`src/rtl/rom_bank_sched.sv`:
```
// rom_bank_sched: tracks the 56-state word time, captures each serial instruction
// and grants exactly one ROM bank the shared is line in every instruction window.
module rom_bank_sched #(
  parameter int NROM     = 8,
  parameter int RST_BANK = 0
) (
  input  logic            cph2,
  input  logic            nrst,
  input  logic            is,
  output logic [NROM-1:0] rom_oe,
  output logic [2:0]      bank,
  output logic            sync,
  output logic            word_start,
  output logic            sel_pend,
  output logic            bank_err
);
  localparam logic [5:0] CNT_LAST = 6'd55;
  localparam logic [2:0] RST_B    = 3'(RST_BANK);
  localparam logic [3:0] NROM_W   = 4'(NROM);

  logic [5:0] r_cnt;
  logic [9:0] r_ir;
  logic [2:0] r_bank, r_ret_bank, r_pend_bank;
  logic       r_sel_pend, r_bank_err;

  logic [2:0] w_bank_nxt, w_ret_nxt, w_pend_nxt, w_n;
  logic       w_sel_pend_nxt, w_err_nxt;
  logic       w_win, w_commit, w_n_ok;
  logic       w_jsb, w_gto, w_rtn, w_sel, w_dsel;

  assign w_win    = (r_cnt >= 6'd45) && (r_cnt <= 6'd54);
  assign w_commit = (r_cnt == CNT_LAST);
  assign w_n      = r_ir[9:7];
  assign w_n_ok   = ({1'b0, w_n} < NROM_W);

  assign w_jsb  = (r_ir[1:0] == 2'b01);
  assign w_gto  = (r_ir[1:0] == 2'b11);
  assign w_rtn  = (r_ir[1:0] == 2'b00) && (r_ir[5:2] == 4'b1100) && !r_ir[9];
  assign w_sel  = (r_ir[1:0] == 2'b00) && (r_ir[6:2] == 5'b10000);
  assign w_dsel = (r_ir[1:0] == 2'b00) && (r_ir[6:2] == 5'b10100);

  always_ff @(posedge cph2 or negedge nrst) begin
    if (!nrst) begin
      r_cnt       <= '0;
      r_ir        <= '0;
      r_bank      <= RST_B;
      r_ret_bank  <= RST_B;
      r_pend_bank <= '0;
      r_sel_pend  <= 1'b0;
      r_bank_err  <= 1'b0;
    end else begin
      r_cnt <= w_commit ? 6'd0 : r_cnt + 6'd1;
      // LSB arrives first, so shift in from the top
      if (w_win) r_ir <= {is, r_ir[9:1]};
      r_bank      <= w_bank_nxt;
      r_ret_bank  <= w_ret_nxt;
      r_pend_bank <= w_pend_nxt;
      r_sel_pend  <= w_sel_pend_nxt;
      r_bank_err  <= w_err_nxt;
    end
  end

  // Bank bookkeeping only moves on the 55->0 edge, so a grant never changes mid-window
  always_comb begin
    w_bank_nxt     = r_bank;
    w_ret_nxt      = r_ret_bank;
    w_pend_nxt     = r_pend_bank;
    w_sel_pend_nxt = r_sel_pend;
    w_err_nxt      = 1'b0;
    if (w_commit) begin
      if (w_sel && w_n_ok) begin
        w_bank_nxt     = w_n;
        w_sel_pend_nxt = 1'b0;
      end else if ((w_sel || w_dsel) && !w_n_ok) begin
        w_err_nxt = 1'b1;
      end else if (w_dsel) begin
        w_pend_nxt     = w_n;
        w_sel_pend_nxt = 1'b1;
      end else if ((w_jsb || w_gto) && r_sel_pend) begin
        w_bank_nxt     = r_pend_bank;
        w_sel_pend_nxt = 1'b0;
        if (w_jsb) w_ret_nxt = r_bank;
      end else if (w_jsb) begin
        w_ret_nxt = r_bank;
      end else if (w_rtn) begin
        w_bank_nxt = r_ret_bank;
      end
    end
  end

  always_comb begin
    rom_oe = '0;
    for (int k = 0; k < NROM; k++) begin
      if (w_win && (r_bank == 3'(k))) rom_oe[k] = 1'b1;
    end
    sync       = w_win;
    word_start = (r_cnt == 6'd0);
    bank       = r_bank;
    sel_pend   = r_sel_pend;
    bank_err   = r_bank_err;
  end
endmodule

```
`config.mk`:
```
export PLATFORM = asap7
export DESIGN_NAME = rom_bank_sched
export DESIGN_NICKNAME = d
export VERILOG_FILES = /design/src/rtl/rom_bank_sched.sv
export SDC_FILE = /design/constraint.sdc
export NUM_CORES = 1
export LEC_CHECK = 0
export BUFFER_PORTS_ARGS = -buffer_cell BUFx3_ASAP7_75t_R
export CAP_MARGIN = 20
export CELL_PAD_IN_SITES_DETAIL_PLACEMENT = 0
export CELL_PAD_IN_SITES_GLOBAL_PLACEMENT = 1
export CORE_ASPECT_RATIO = 0.75
export CORE_UTILIZATION = 43
export CORNER = TC
export CTS_CLUSTER_SIZE = 12
export DETAILED_ROUTE_END_ITERATION = 12
export GPL_ROUTABILITY_DRIVEN = 0
export PLACE_DENSITY = 0.76
export SYNTH_ARGS = -nofsm -noshare
export SYNTH_HDL_FRONTEND = slang
export SYNTH_SLANG_ARGS = --single-unit
```
`constraint.sdc`:
```
# times in ps, capacitances in fF
create_clock -name cph2 -period 290 [get_ports cph2]
set_input_delay 29 -clock cph2 [delete_from_list [all_inputs] [get_ports cph2]]
set_output_delay 29 -clock cph2 [all_outputs]
set_load 2 [all_outputs]
```
`asap7_excerpts/config.mk`:
```
# Some lines of asap7/config.mk
# A value set with ?= is a default, which the design's own settings replace.
export DONT_USE_CELLS          = *x1p*_ASAP7* *xp*_ASAP7*
export DONT_USE_CELLS          += SDF* ICG*
export PLACE_DENSITY ?= 0.60
export MIN_ROUTING_LAYER       ?= M2
export MIN_CLK_ROUTING_LAYER   ?= M4
export MAX_ROUTING_LAYER       ?= M7
```
`asap7_excerpts/tech.lef`:
```
# Some lines of asap7/lef/asap7_tech_1x_201209.lef
LAYER M2
  TYPE ROUTING ;
  DIRECTION HORIZONTAL ;
  WIDTH 0.018 ;
  PITCH 0.045 0.036 ;
END M2
LAYER M3
  TYPE ROUTING ;
  DIRECTION VERTICAL ;
  PITCH 0.036 ;
  WIDTH 0.018 ;
END M3
LAYER M4
  TYPE ROUTING ;
  DIRECTION HORIZONTAL ;
  PITCH 0.048 ;
  WIDTH 0.024 ;
END M4
LAYER M5
  TYPE ROUTING ;
  DIRECTION VERTICAL ;
  PITCH 0.048 ;
  WIDTH 0.024 ;
END M5
LAYER M6
  TYPE ROUTING ;
  DIRECTION HORIZONTAL ;
  PITCH 0.064 ;
  WIDTH 0.032 ;
END M6
LAYER M7
  TYPE ROUTING ;
  DIRECTION VERTICAL ;
  PITCH 0.064 ;
  WIDTH 0.032 ;
  TYPE ROUTING ;
  DIRECTION VERTICAL ;
END M7
# Some lines of asap7/lef/asap7sc7p5t_28_R_1x_220121a.lef
SITE asap7sc7p5t
  CLASS CORE ;
  SIZE 0.054 BY 0.270 ;
END asap7sc7p5t
```
`asap7_excerpts/setRC.tcl`:
```
# Some lines of asap7/setRC.tcl
# kohm/um and fF/um, for estimates until the routed wires are extracted.
set_layer_rc -layer M2 -resistance 4.62311E-02 -capacitance 1.84542E-01
set_layer_rc -layer M3 -resistance 3.63251E-02 -capacitance 1.53955E-01
set_layer_rc -layer M4 -resistance 2.03083E-02 -capacitance 1.89434E-01
set_layer_rc -layer M5 -resistance 1.93005E-02 -capacitance 1.71593E-01
set_layer_rc -layer M6 -resistance 1.18619E-02 -capacitance 1.76146E-01
set_layer_rc -layer M7 -resistance 1.25311E-02 -capacitance 1.47030E-01
set_wire_rc -signal -resistance 3.23151E-02 -capacitance 1.73323E-01
set_wire_rc -clock -resistance 5.13971E-02 -capacitance 1.44549E-01
```
`asap7_excerpts/cells.lib`:
```
/* Parts of the Liberty data used for synthesis and timing (excerpt, values as in the source). It
   holds, for a selection of cell families, the type with the most total area after synthesis of run
   1. Some cells of the worst setup path after synthesis of run 1 are included. Delay tables are
   given for some arcs of that path. Further tables are examples, with their first few index points
   only. All files have the units and conditions of the first. Everything else is left out. */
/* asap7/lib/NLDM/asap7sc7p5t_AO_RVT_TT_nldm_211120.lib.gz */
library (asap7sc7p5t_AO_RVT_TT_nldm_211120) {
  delay_model : table_lookup;
  capacitive_load_unit (1,ff);
  leakage_power_unit : "1pW";
  time_unit : "1ps";
  voltage_unit : "1V";
  nom_temperature : 25;
  nom_voltage : 0.7;
  operating_conditions (PVT_0P7V_25C) {
    process : 1;
    temperature : 25;
    voltage : 0.7;
  }
  lu_table_template (delay_template_7x7_x1) {
    variable_1 : input_net_transition;
    variable_2 : total_output_net_capacitance;
  }
  cell (AO21x1_ASAP7_75t_R) {
    area : 0.08748;
    pin (Y) {
      direction : output;
      function : "(A1 * A2) + (B)";
      max_capacitance : 46.08;
      timing () {
        related_pin : "A2";
        timing_sense : positive_unate;
        timing_type : combinational;
        cell_fall (delay_template_7x7_x1) {
          index_1 ("5, 10, 20, 40, 80, 160, 320");
          index_2 ("0.72, 1.44, 2.88, 5.76, 11.52, 23.04, 46.08");
          values ( \
            "18.8993, 21.9158, 27.1458, 36.7926, 55.5609, 92.9036, 167.492", \
            "20.3209, 23.341, 28.467, 38.1198, 56.8965, 94.2451, 168.837", \
            "23.3386, 26.3504, 31.5679, 41.2373, 60.0472, 97.4092, 171.982", \
            "28.2761, 31.4172, 36.8163, 46.514, 65.2414, 102.576, 177.176", \
            "35.1346, 38.3814, 43.853, 53.7463, 72.7057, 110.02, 184.604", \
            "44.605, 48.0888, 53.7249, 63.6852, 82.6602, 120.276, 195.039", \
            "57.8188, 61.7924, 67.9445, 78.1838, 97.1148, 134.594, 209.28" \
          );
        }
      }
    }
    pin (A1) {
      direction : input;
      capacitance : 0.556025;
    }
    pin (A2) {
      direction : input;
      capacitance : 0.57002;
    }
    pin (B) {
      direction : input;
      capacitance : 0.570737;
    }
  }
  cell (AOI21x1_ASAP7_75t_R) {
    area : 0.11664;
    leakage_power () {
      value : 126.959;
    }
    pin (Y) {
      direction : output;
      function : "(!A1 * !B) + (!A2 * !B)";
      max_capacitance : 23.04;
    }
    pin (A1) {
      direction : input;
      capacitance : 1.11252;
    }
    pin (A2) {
      direction : input;
      capacitance : 0.963289;
    }
    pin (B) {
      direction : input;
      capacitance : 1.13437;
    }
  }
}
/* asap7/lib/NLDM/asap7sc7p5t_INVBUF_RVT_TT_nldm_220122.lib.gz */
library (asap7sc7p5t_INVBUF_RVT_TT_nldm_211120) {
  lu_table_template (delay_template_7x7_x1) {
    variable_1 : input_net_transition;
    variable_2 : total_output_net_capacitance;
  }
  cell (INVx8_ASAP7_75t_R) {
    area : 0.1458;
    pin (Y) {
      direction : output;
      function : "!A";
      max_capacitance : 368.64;
      timing () {
        related_pin : "A";
        timing_sense : negative_unate;
        timing_type : combinational;
        cell_rise (delay_template_7x7_x1) {
          index_1 ("5, 10, 20, 40, 80, 160, 320");
          index_2 ("5.76, 11.52, 23.04, 46.08, 92.16, 184.32, 368.64");
          values ( \
            "6.83401, 9.82916, 15.739, 27.4187, 50.779, 97.5092, 190.94", \
            "8.65449, 11.6337, 17.5289, 29.3128, 52.6011, 99.2426, 192.692", \
            "11.387, 15.2391, 21.3323, 32.9357, 56.2573, 102.809, 196.288", \
            "15.2626, 20.4394, 28.3252, 40.4051, 63.6199, 110.227, 203.79", \
            "20.4107, 27.5609, 38.6323, 54.6143, 78.9494, 125.383, 219.343", \
            "27.4588, 37.3841, 52.7271, 74.8009, 106.972, 155.687, 248.742", \
            "37.3499, 50.9931, 71.4533, 102.503, 146.996, 211.451, 308.87" \
          );
        }
      }
    }
    pin (A) {
      direction : input;
      capacitance : 4.61057;
    }
  }
}
/* asap7/lib/NLDM/asap7sc7p5t_OA_RVT_TT_nldm_211120.lib.gz */
library (asap7sc7p5t_OA_RVT_TT_nldm_211120) {
  cell (OA21x2_ASAP7_75t_R) {
    area : 0.10206;
    leakage_power () {
      value : 177.822;
    }
    pin (Y) {
      direction : output;
      function : "(A1 * B) + (A2 * B)";
      max_capacitance : 92.16;
    }
    pin (A1) {
      direction : input;
      capacitance : 0.554684;
    }
    pin (A2) {
      direction : input;
      capacitance : 0.584891;
    }
    pin (B) {
      direction : input;
      capacitance : 0.572654;
    }
  }
}
/* asap7/lib/NLDM/asap7sc7p5t_SEQ_RVT_TT_nldm_220123.lib */
library (asap7sc7p5t_SEQ_RVT_TT_nldm_220123) {
  power_lut_template (passive_power_template_7x1) {
    variable_1 : input_transition_time;
  }
  cell (DFFASRHQNx1_ASAP7_75t_R) {
    area : 0.37908;
    leakage_power () {
      value : 288.555;
    }
    pin (QN) {
      direction : output;
      function : "IQN";
      max_capacitance : 46.08;
    }
    pin (CLK) {
      direction : input;
      capacitance : 0.462899;
      internal_power () {
        when : "(!D * !RESETN * !SETN * !QN)";
        rise_power (passive_power_template_7x1) {
          index_1 ("5, 10");
          values ( \
            "0.267014, 0.264108" \
          );
        }
      }
    }
    pin (D) {
      direction : input;
      capacitance : 0.561679;
    }
    pin (RESETN) {
      direction : input;
      capacitance : 0.73979;
    }
    pin (SETN) {
      direction : input;
      capacitance : 1.07945;
    }
    ff (IQN,IQNN) {
      clear : "!SETN";
      clocked_on : "CLK";
      next_state : "!D";
      preset : "!RESETN";
    }
  }
}
/* asap7/lib/NLDM/asap7sc7p5t_SIMPLE_RVT_TT_nldm_211120.lib.gz */
library (asap7sc7p5t_SIMPLE_RVT_TT_nldm_211120) {
  lu_table_template (delay_template_7x7_x1) {
    variable_1 : input_net_transition;
    variable_2 : total_output_net_capacitance;
  }
  cell (AND3x1_ASAP7_75t_R) {
    area : 0.08748;
    leakage_power () {
      value : 100.76;
    }
    pin (Y) {
      direction : output;
      function : "(A * B * C)";
      max_capacitance : 46.08;
    }
    pin (A) {
      direction : input;
      capacitance : 0.589755;
    }
    pin (B) {
      direction : input;
      capacitance : 0.553015;
    }
    pin (C) {
      direction : input;
      capacitance : 0.55229;
    }
  }
  cell (OR4x1_ASAP7_75t_R) {
    area : 0.10206;
    pin (Y) {
      direction : output;
      function : "(A) + (B) + (C) + (D)";
      max_capacitance : 46.08;
      timing () {
        related_pin : "D";
        timing_sense : positive_unate;
        timing_type : combinational;
        cell_fall (delay_template_7x7_x1) {
          index_1 ("5, 10, 20, 40, 80, 160, 320");
          index_2 ("0.72, 1.44, 2.88, 5.76, 11.52, 23.04, 46.08");
          values ( \
            "36.674, 40.7448, 47.3437, 58.3922, 78.1093, 115.792, 190.54", \
            "37.6846, 41.7428, 48.3407, 59.393, 79.099, 116.809, 191.546", \
            "39.549, 43.6281, 50.2253, 61.2706, 80.98, 118.685, 193.412", \
            "42.9612, 47.0284, 53.5922, 64.6341, 84.3385, 122.039, 196.768", \
            "47.8582, 52.0525, 58.8766, 70.0989, 89.9795, 127.712, 202.461", \
            "54.7942, 59.236, 66.3184, 77.8726, 98.0583, 136.125, 210.858", \
            "65.7483, 70.5089, 78.165, 90.1969, 110.737, 148.931, 224.166" \
          );
        }
      }
    }
    pin (A) {
      direction : input;
      capacitance : 0.596175;
    }
    pin (B) {
      direction : input;
      capacitance : 0.551855;
    }
    pin (C) {
      direction : input;
      capacitance : 0.547777;
    }
    pin (D) {
      direction : input;
      capacitance : 0.567232;
    }
  }
}
```
# The excerpt's cells in the synthesized netlist of run 1
[synth_cells_by_type]
columns = ["cell_type", "count", "total_area_um2"]
rows = [
  ["DFFASRHQNx1", 26, 9.856],
  ["AOI21x1", 12, 1.400],
  ["OA21x2", 11, 1.123],
  ["AND3x1", 10, 0.875],
  ["AO21x1", 4, 0.350],
  ["INVx8", 1, 0.146],
  ["OR4x1", 1, 0.102],
  ["other types (23)", 73, 7.217],
  ["total", 138, 21.068],
]

# Slew, load and delay along the worst setup path after synthesis of run 1
# OpenSTA, ideal clock, no wires.
[synth_launch]
kind = "reg2out"
launch_clock_arrival_ps = 0.0
[synth_path_arcs]
columns = ["cell_type", "pins", "edge_in_out", "input_transition_ps", "load_cap_fF", "cell_delay_ps", "out_arrival_ps"]
rows = [
  ["DFFASRHQNx1", "CLK -> QN", "rise -> fall", 0.0, 6.05, 80.0, 80.0],
  ["AND2x4", "B -> Y", "fall -> fall", 58.2, 1.06, 31.9, 111.9],
  ["OR4x1", "D -> Y", "fall -> fall", 8.6, 0.57, 36.6, 148.4],
  ["AO21x1", "A2 -> Y", "fall -> fall", 13.6, 1.20, 23.4, 171.8],
  ["BUFx6f", "A -> Y", "fall -> fall", 13.7, 9.64, 23.8, 195.6],
  ["INVx8", "A -> Y", "fall -> rise", 15.6, 5.21, 9.9, 205.5],
  ["BUFx12f", "A -> Y", "rise -> rise", 10.7, 8.11, 18.2, 223.7],
  ["AND4x2", "D -> Y", "rise -> rise", 11.3, 2.00, 38.8, 262.6],
]
[synth_path_end]
arrival_time_ps = 262.6
required_ps = 261.0
setup_slack_ps = -1.6

==> impl_metrics.yaml, run 1 <==
setup_path:
  worst-setup-path-type: "reg2out"
  worstSetupEndpointType: "output port"
  path_max_fanout: 6
  critPathArrivalTime_ps: 303
  worst_ep_required_time_ps: 261
  critical_path.startpoint_type: "register"
logic_synthesis:
  synth_flop_cell: "DFFASRHQNx1_ASAP7_75t_R"
  synth_sequential_area_ratio: 0.468
  netlist_area_um2: 21.1
  post-synth-top-area-fraction: 0.468
  yosysTopAreaCell: "DFFASRHQNx1_ASAP7_75t_R"
  yosys_warn_count: 1
  ys_seq_elements: 26
  postSynthAreaPerCell_um2: 0.153
  netlist_top_cells_area: "DFFASRHQNx1_ASAP7_75t_R (47%), AOI21x1_ASAP7_75t_R (6.6%), OA21x2_ASAP7_75t_R (5.3%), AND3x1_ASAP7_75t_R (4.2%), AND2x2_ASAP7_75t_R (3.7%)"
  asyncSetResetFlopFracSynth: 1.00
  netlist-cell-type-count: 30
  syn_inst_count: 138
die:
  num_rows: 22
  coreArea_um2: 47.8
  fp.dieH_um: 8.06
  die_x_um: 10.1
  floorplan.io_pins: 18
  floorplan.die_area_um2: 81.3
  initial_core_util: 0.441
final_layout:
  fillCellCount: 251
  fin_cells: 236
  design.final.nets: 196
  mostFrequentLayoutCells: "BUFx3_ASAP7_75t_R (27), DFFASRHQNx1_ASAP7_75t_R (26), TIEHIx1_ASAP7_75t_R (26)"
  layout.cell_area.non_filler_um2: 26.0
  leading_cell_type_in_the_layout_fill_and_taps_excluded: "BUFx3_ASAP7_75t_R"
  final_util: 0.543
  n_antenna_cell: 0
  post_route_cells_drive_above_1_share: 0.391
  syn_to_final_growth_pct: 23.3
pwr:
  ir_drop_mv: 2.33
  p_per_area_mw_per_mm2: 4960
  p_leak_nw: 24.2
sta:
  tightest_slew_ps: 116
  slew_headroom: 0.639
  setup_slack_ps: -42.1
  grt_setup_unrepaired: "true"
  fin_crit_ps: 332
  fin_tns_setup_ps: -338
  finalSetupViolations: 9
  max_clock_freq_mhz: 3010
  setup_clock_skew_after_layout_ps: 5.94
  timing.final.hold_violations: 0
  final.period_utilization: 1.15
  slew_viol_final: 0
global_routing:
  remaining_overflow_grt: 0
  number_of_global_route_vias_before_repair: 1353
  track_usage: 0.0595
  grt_max_degree: 27
  grt_first_pass_wirelength_um: 621
route:
  drt_iter0_markers: 32
  router_iterations_before_antenna_repair: 4
  wl_um: 381
  num_vias: 1484
  routed_wire_length_per_instance_um: 1.61
  post_drt_via_cell_ratio: 6.29
  detail_route.drc_violations: 0
  final_antenna_net_count: 0
clocking:
  root_buffer_cell: "BUFx2_ASAP7_75t_R"
  cts_tree: "done"
  cts_max_level: 1
  clk_latency_ps: 51
  path_clk_slew_ps: 41
  numCtsBuffers: 3
  cts.sinks: 26
  clk_path_buf_depth: 2
  postCtsSetupBuffers: 0
outcome:
  failing_checks: "negative setup slack"
  run_status: "complete, but fails checks"
flow_run:
  maxCapViolCount: 0
hold_path:
  hp-class: "in2reg"
placed_design:
  dp_cells: 229
  port_buffers: 16
  place.detailed.hpwl_um: 301
  detailedPlace.worstSlack_ps: 6.31
  placedInstanceArea_um2: 25.0
==> sequential cells by signal, indices dropped and copies added, names as in the netlist <==
signal and flops:
r_cnt 6, sel_pend 1, r_pend_bank 3, r_ir 10
bank 3, r_ret_bank 3
==> worst paths after layout <==
| check | startpoint | endpoint | slack [ps] | depth (start not counted) |
|---|---|---|---|---|
| max reg2reg | r_cnt[1] | bank[2] | 16 | 8 |
| max | r_cnt[1] | rom_oe[4] | -42 | 8 |
| min | is | r_ir[9] | 7 | 3 |
| min reg2reg | r_ret_bank[2] | r_ret_bank[2] | 57 | 1 |
| max in group asynchronous | nrst | r_ir[9] | 241 | 3 |
| min in group asynchronous | nrst | r_ret_bank[1] | 17 | 3 |
==> final cells by class <==
| cell class | count | area, µm² | area share |
|---|---|---|---|
| sequential | 26 | 9.86 | 0.380 |
| clock buffer | 4 | 0.394 | 0.0152 |
| tap | 44 | 1.28 | 0.0494 |
| timing repair buffer | 34 | 3.16 | 0.122 |
| multi-input combinational | 87 | 9.36 | 0.360 |
| tie | 27 | 1.18 | 0.0455 |
| inverter | 14 | 0.729 | 0.0281 |
==> metal layers <==
metal,vias to the layer above,track usage,wire length [µm]
M1,555,-,-
M7,-,0,0
M3,85,0.118,186
M4,21,0.0234,29
M6,0,0,0
M5,0,0.0114,10
M2,823,0.138,154
==> worst max-delay path, cell delays in order (launching register included) <==
cell,delay [ps]
DFFASRHQNx1_ASAP7_75t_R,70
BUFx3_ASAP7_75t_R,26
NOR3x2_ASAP7_75t_R,14
OR3x1_ASAP7_75t_R,29
AO21x2_ASAP7_75t_R,35
INVx8_ASAP7_75t_R,12
AND2x4_ASAP7_75t_R,20
AND3x1_ASAP7_75t_R,25
BUFx3_ASAP7_75t_R,20
==> power by group <==
group / total (mW) / internal, mW / switching, mW
clock: 0.0526 / 0.0223 / 0.0303
sequential: 0.0666 / 0.0656 / 0.00107
combinational: 0.00948 / 0.00291 / 0.00655
==> metrics by stage <==
step / hold slack, ps / total power [mW]
5_1_grt: 5.22 / 0.133
3_3_place_gp: 39.9 / 0.0777
6_report: 7.34 / 0.129
4_1_cts: 5.70 / 0.130
2_1_floorplan: 7.84 / 0.0746
3_5_place_dp: 40.0 / 0.0778
==> cells in the mapped netlist (2+ instances only) <==
library cell and n:
AND2x2_ASAP7_75t_R 9, AND3x1_ASAP7_75t_R 10, AND4x2_ASAP7_75t_R 4, AO21x1_ASAP7_75t_R 4
AO221x1_ASAP7_75t_R 4, AOI21x1_ASAP7_75t_R 12, BUFx12f_ASAP7_75t_R 2, BUFx2_ASAP7_75t_R 5
DFFASRHQNx1_ASAP7_75t_R 26, INVx1_ASAP7_75t_R 13, NAND2x1_ASAP7_75t_R 8, NOR2x1_ASAP7_75t_R 5
OA211x2_ASAP7_75t_R 5, OA21x2_ASAP7_75t_R 11, OAI21x1_ASAP7_75t_R 2, OR3x1_ASAP7_75t_R 4
==> cell families after synthesis <==
family | share of synthesized area
AOI/OAI and AO/OA | 0.220
xor gates and xnor gates | 0.00761
buffers and inverters | 0.0872
DFF | 0.468
other | 0.00415
and+or+nand+nor | 0.213
==> repair_timing <==
action,in CTS,in global routing
setup endpoints to repair,9,9
pin swaps,3,1
resized for setup,3,4
hold buffers,3,0
hold endpoints to repair,27,0
Note: power is estimated with default switching activity, not from simulation.
==> inputs of run 2 (changes only) <==
- ABC_AREA: unset -> 1
- CELL_PAD_IN_SITES_DETAIL_PLACEMENT: 0 -> unset
- CELL_PAD_IN_SITES_GLOBAL_PLACEMENT: 1 -> unset
- CORE_UTILIZATION: 43 -> 53
==> run 2 against run 1 <==
  * The run still ends with negative setup slack unresolved
  * Hold slack got worse by 3.2 ps
  * Final cell count increased by 14%
  * Synthesized cell count grew 21%
  * Sequential share of layout area down 4.3 points
  * Register-to-register slack worse by 33 ps
  * Power decreased by 4.8%
  * Fmax grew 3.2%
  * Combinational power fell by 5.0%
  * Clock power decreased by 15%
  * Critical path depth down 1
  * Routed wire length is 7.6% higher
  * Utilization up 17 points
  * Critical endpoint is now rom_oe[5]
  * Highest routed layer unchanged
==> impl_metrics.yaml, run 2 <==
outcome:
  run_status: "complete, but fails checks"
  failing_checks: "negative setup slack"
setup_path:
  critical_path.startpoint_type: "register"
  worst_ep_required_time_ps: 261
  worst_path_cell_chain: "INVx1 > AND3x2 > NAND2x2 > NAND2x2 > NAND2x2 > NOR2x1 > BUFx3"
  critPathArrivalTime_ps: 293
  critical_path_buf_inv_count: 2
  path_max_fanout: 5
  worstSetupEndpointType: "output port"
  path_delay_family: "simple AND/OR/NAND/NOR gates"
  worst-setup-path-type: "reg2out"
  worst_path_max_delay_cell: "DFFASRHQNx1_ASAP7_75t_R"
  slowest_delay_ps: 86
  cpMostUsedCell: "NAND2x2_ASAP7_75t_R"
sta:
  final.period_utilization: 1.11
  slew_viol_final: 0
  max_clock_freq_mhz: 3110
  setup_clock_skew_after_layout_ps: 5.83
  grt_setup_unrepaired: "true"
  finalSetupViolations: 14
  fin_crit_ps: 322
  setup_slack_ps: -31.8
  slew_headroom: 0.621
  hold_ws_ps: 4.17
  tightest_slew_ps: 121
  timing.final.hold_violations: 0
die:
  coreArea_um2: 40.8
  die_x_um: 9.60
  floorplan.die_area_um2: 74.0
  floorplan.io_pins: 18
  num_rows: 20
  initial_core_util: 0.563
  fp.dieH_um: 7.70
final_layout:
  design.final.nets: 232
  syn_to_final_growth_pct: 27.5
  leading_cell_type_in_the_layout_fill_and_taps_excluded: "OAI21x1_ASAP7_75t_R"
  biggestRegsByFlops: "r_ir x10, r_cnt x6"
  max_flop_register: "r_ir"
  post_route_cells_drive_above_1_share: 0.303
  largest_reg_flops: 10
  mostFrequentLayoutCells: "OAI21x1_ASAP7_75t_R (29), BUFx3_ASAP7_75t_R (28), DFFASRHQNx1_ASAP7_75t_R (26), TIEHIx1_ASAP7_75t_R (26), NOR2x1_ASAP7_75t_R (20)"
  fillCellCount: 209
  n_antenna_cell: 0
logic_synthesis:
  ys_seq_elements: 26
  post-synth-top-area-fraction: 0.429
  main_combinational_cell_family_by_area_after_synthesis: "simple AND/OR/NAND/NOR gates"
  postSynthAreaPerCell_um2: 0.138
  syn_inst_count: 167
  synth_flop_cell: "DFFASRHQNx1_ASAP7_75t_R"
  netlist-cell-type-count: 24
  yosys_warn_count: 1
  netlist_area_um2: 23.0
  netlist_top_cells_area: "DFFASRHQNx1_ASAP7_75t_R (43%), OAI21x1_ASAP7_75t_R (15%), NAND2x1_ASAP7_75t_R (9.5%), NOR2x1_ASAP7_75t_R (7.6%), AO21x1_ASAP7_75t_R (3.4%)"
  yosysTopAreaCell: "DFFASRHQNx1_ASAP7_75t_R"
  netlist_top_cells_count: "OAI21x1_ASAP7_75t_R (29), DFFASRHQNx1_ASAP7_75t_R (26), NAND2x1_ASAP7_75t_R (25)"
  yosys.area_share.adder: 0
  synthXorXnorAreaFrac: 0.00698
  yosysMostFrequentCell: "OAI21x1_ASAP7_75t_R"
  synth_compound_area_frac: 0.228
  post_synth_and_or_nand_nor_area_fraction: 0.260
  asyncSetResetFlopFracSynth: 1.00
  synth_sequential_area_ratio: 0.429
clocking:
  clk_latency_ps: 52
  path_clk_slew_ps: 45
  numCtsBuffers: 3
  cts.sinks: 26
  root_buffer_cell: "BUFx2_ASAP7_75t_R"
  clk_path_buf_depth: 2
  cts_tree: "done"
  cts_max_level: 1
route:
  routed_wire_length_per_instance_um: 1.53
  wl_um: 410
  m4_wirelength_um: 37
  final_antenna_net_count: 0
  route.layer.m2.wl_um: 149
  drt_iter0_markers: 34
  detailroute.wirelength.m3_um: 211
  detail_route.drc_violations: 0
  router_iterations_before_antenna_repair: 4
  num_vias: 1632
  post_drt_via_cell_ratio: 6.09
placed_design:
  detailedPlace.worstSlack_ps: 26.5
  place.detailed.hpwl_um: 303
  port_buffers: 16
pwr:
  power_share_of_the_sequential_group: 0.562
  report.power.total_mw: 0.123
  ir_drop_mv: 2.36
  p_per_area_mw_per_mm2: 4180
  share_of_total_power_in_the_clock_network: 0.365
  p_leak_nw: 28.5
  power_switching_share: 0.333
  switchingPower_mw: 0.0407
  share_comb_of_total_power: 0.074
  p_int_mw: 0.0817
global_routing:
  grt_max_degree: 27
  remaining_overflow_grt: 0
  number_of_global_route_vias_before_repair: 1488
  track_usage: 0.0679
  grt_first_pass_wirelength_um: 646
hold_path:
  hp-class: "in2reg"
flow_run:
  maxCapViolCount: 0
[run 2: what timing repair did]
item | 4_1_cts | 5_1_grt
hold buffers | 3 | 0
pin swaps | 5 | 4
setup buffers | 2 | 11
gates resized for setup | 2 | 18
hold endpoints to repair | 27 | 0
endpoints found under the setup margin | 9 | 13
[run 2: worst min-delay path, delay by kind of cell]
kind | cells | cell delay (ps)
buf+inv | 2 | 32
simple gates | 1 | 11
compound gates | 1 | 7
[run 2: layout make-up]
class / count / area [µm²] / area share
Timing Repair Buffer: 38 / 3.92 / 0.134
Clock inverter: 1 / 0.0729 / 0.00249
Multi-Input combinational cell: 111 / 11.9 / 0.405
Clock buffer: 3 / 0.219 / 0.00746
Inverter: 22 / 1.02 / 0.0348
Tap cell: 40 / 1.17 / 0.0398
Sequential cell: 26 / 9.86 / 0.336
Tie cell: 27 / 1.18 / 0.0403
[run 2: final timing paths]
check | start | slack (ps) | cells past startpoint | to
worst max-delay path | r_cnt[5] | -32 | 7 | rom_oe[5]
worst min-delay path | is | 4 | 4 | r_ir[9]
worst max register to register | r_cnt[3] | -17 | 10 | r_ir[3]
worst min register to register | r_cnt[0] | 53 | 0 | r_cnt[0]
max in group asynchronous | nrst | 240 | 3 | r_pend_bank[0]
min in group asynchronous | nrst | 14 | 3 | r_ir[2]
[run 2: cell families after synthesis]
| kind of cell | after synthesis |
|---|---|
| compound gates | 47 |
| other cells | 2 |
| flops | 26 |
| buf+inv | 28 |
| simple gates | 63 |
| xor+xnor | 1 |
[run 2: power groups by stage]
stage / clock [mW] / combinational, mW / sequential [mW]
after floorplan: 0 / 0.00584 / 0.0706
after global placement: 0 / 0.00769 / 0.0713
after detailed placement: 0 / 0.00784 / 0.0714
after CTS: 0.0453 / 0.00843 / 0.0688
after global routing: 0.0474 / 0.00969 / 0.0689
final: 0.0447 / 0.00901 / 0.0688
[run 2: routing by layer]
metal	GRT usage	share of wire	vias up
M5	0.0190	0.032	0
M1	-	-	625
M7	0	0	-
M3	0.135	0.51	101
M6	0	0	0
M2	0.157	0.36	887
M4	0.0217	0.090	19
[run 2: through the flow]
stage | std cells | area [µm²] | TNS (ps) | utilization
6_report | 268 | 29.3 | -337 | 0.718
3_5_place_dp | 248 | 26.6 | 0 | 0.651
3_3_place_gp | 248 | 26.6 | 0 | 0.651
4_1_cts | 257 | 27.3 | -263 | 0.670
2_1_floorplan | 192 | 24.1 | 0 | -
5_1_grt | 268 | 29.3 | -495 | 0.718
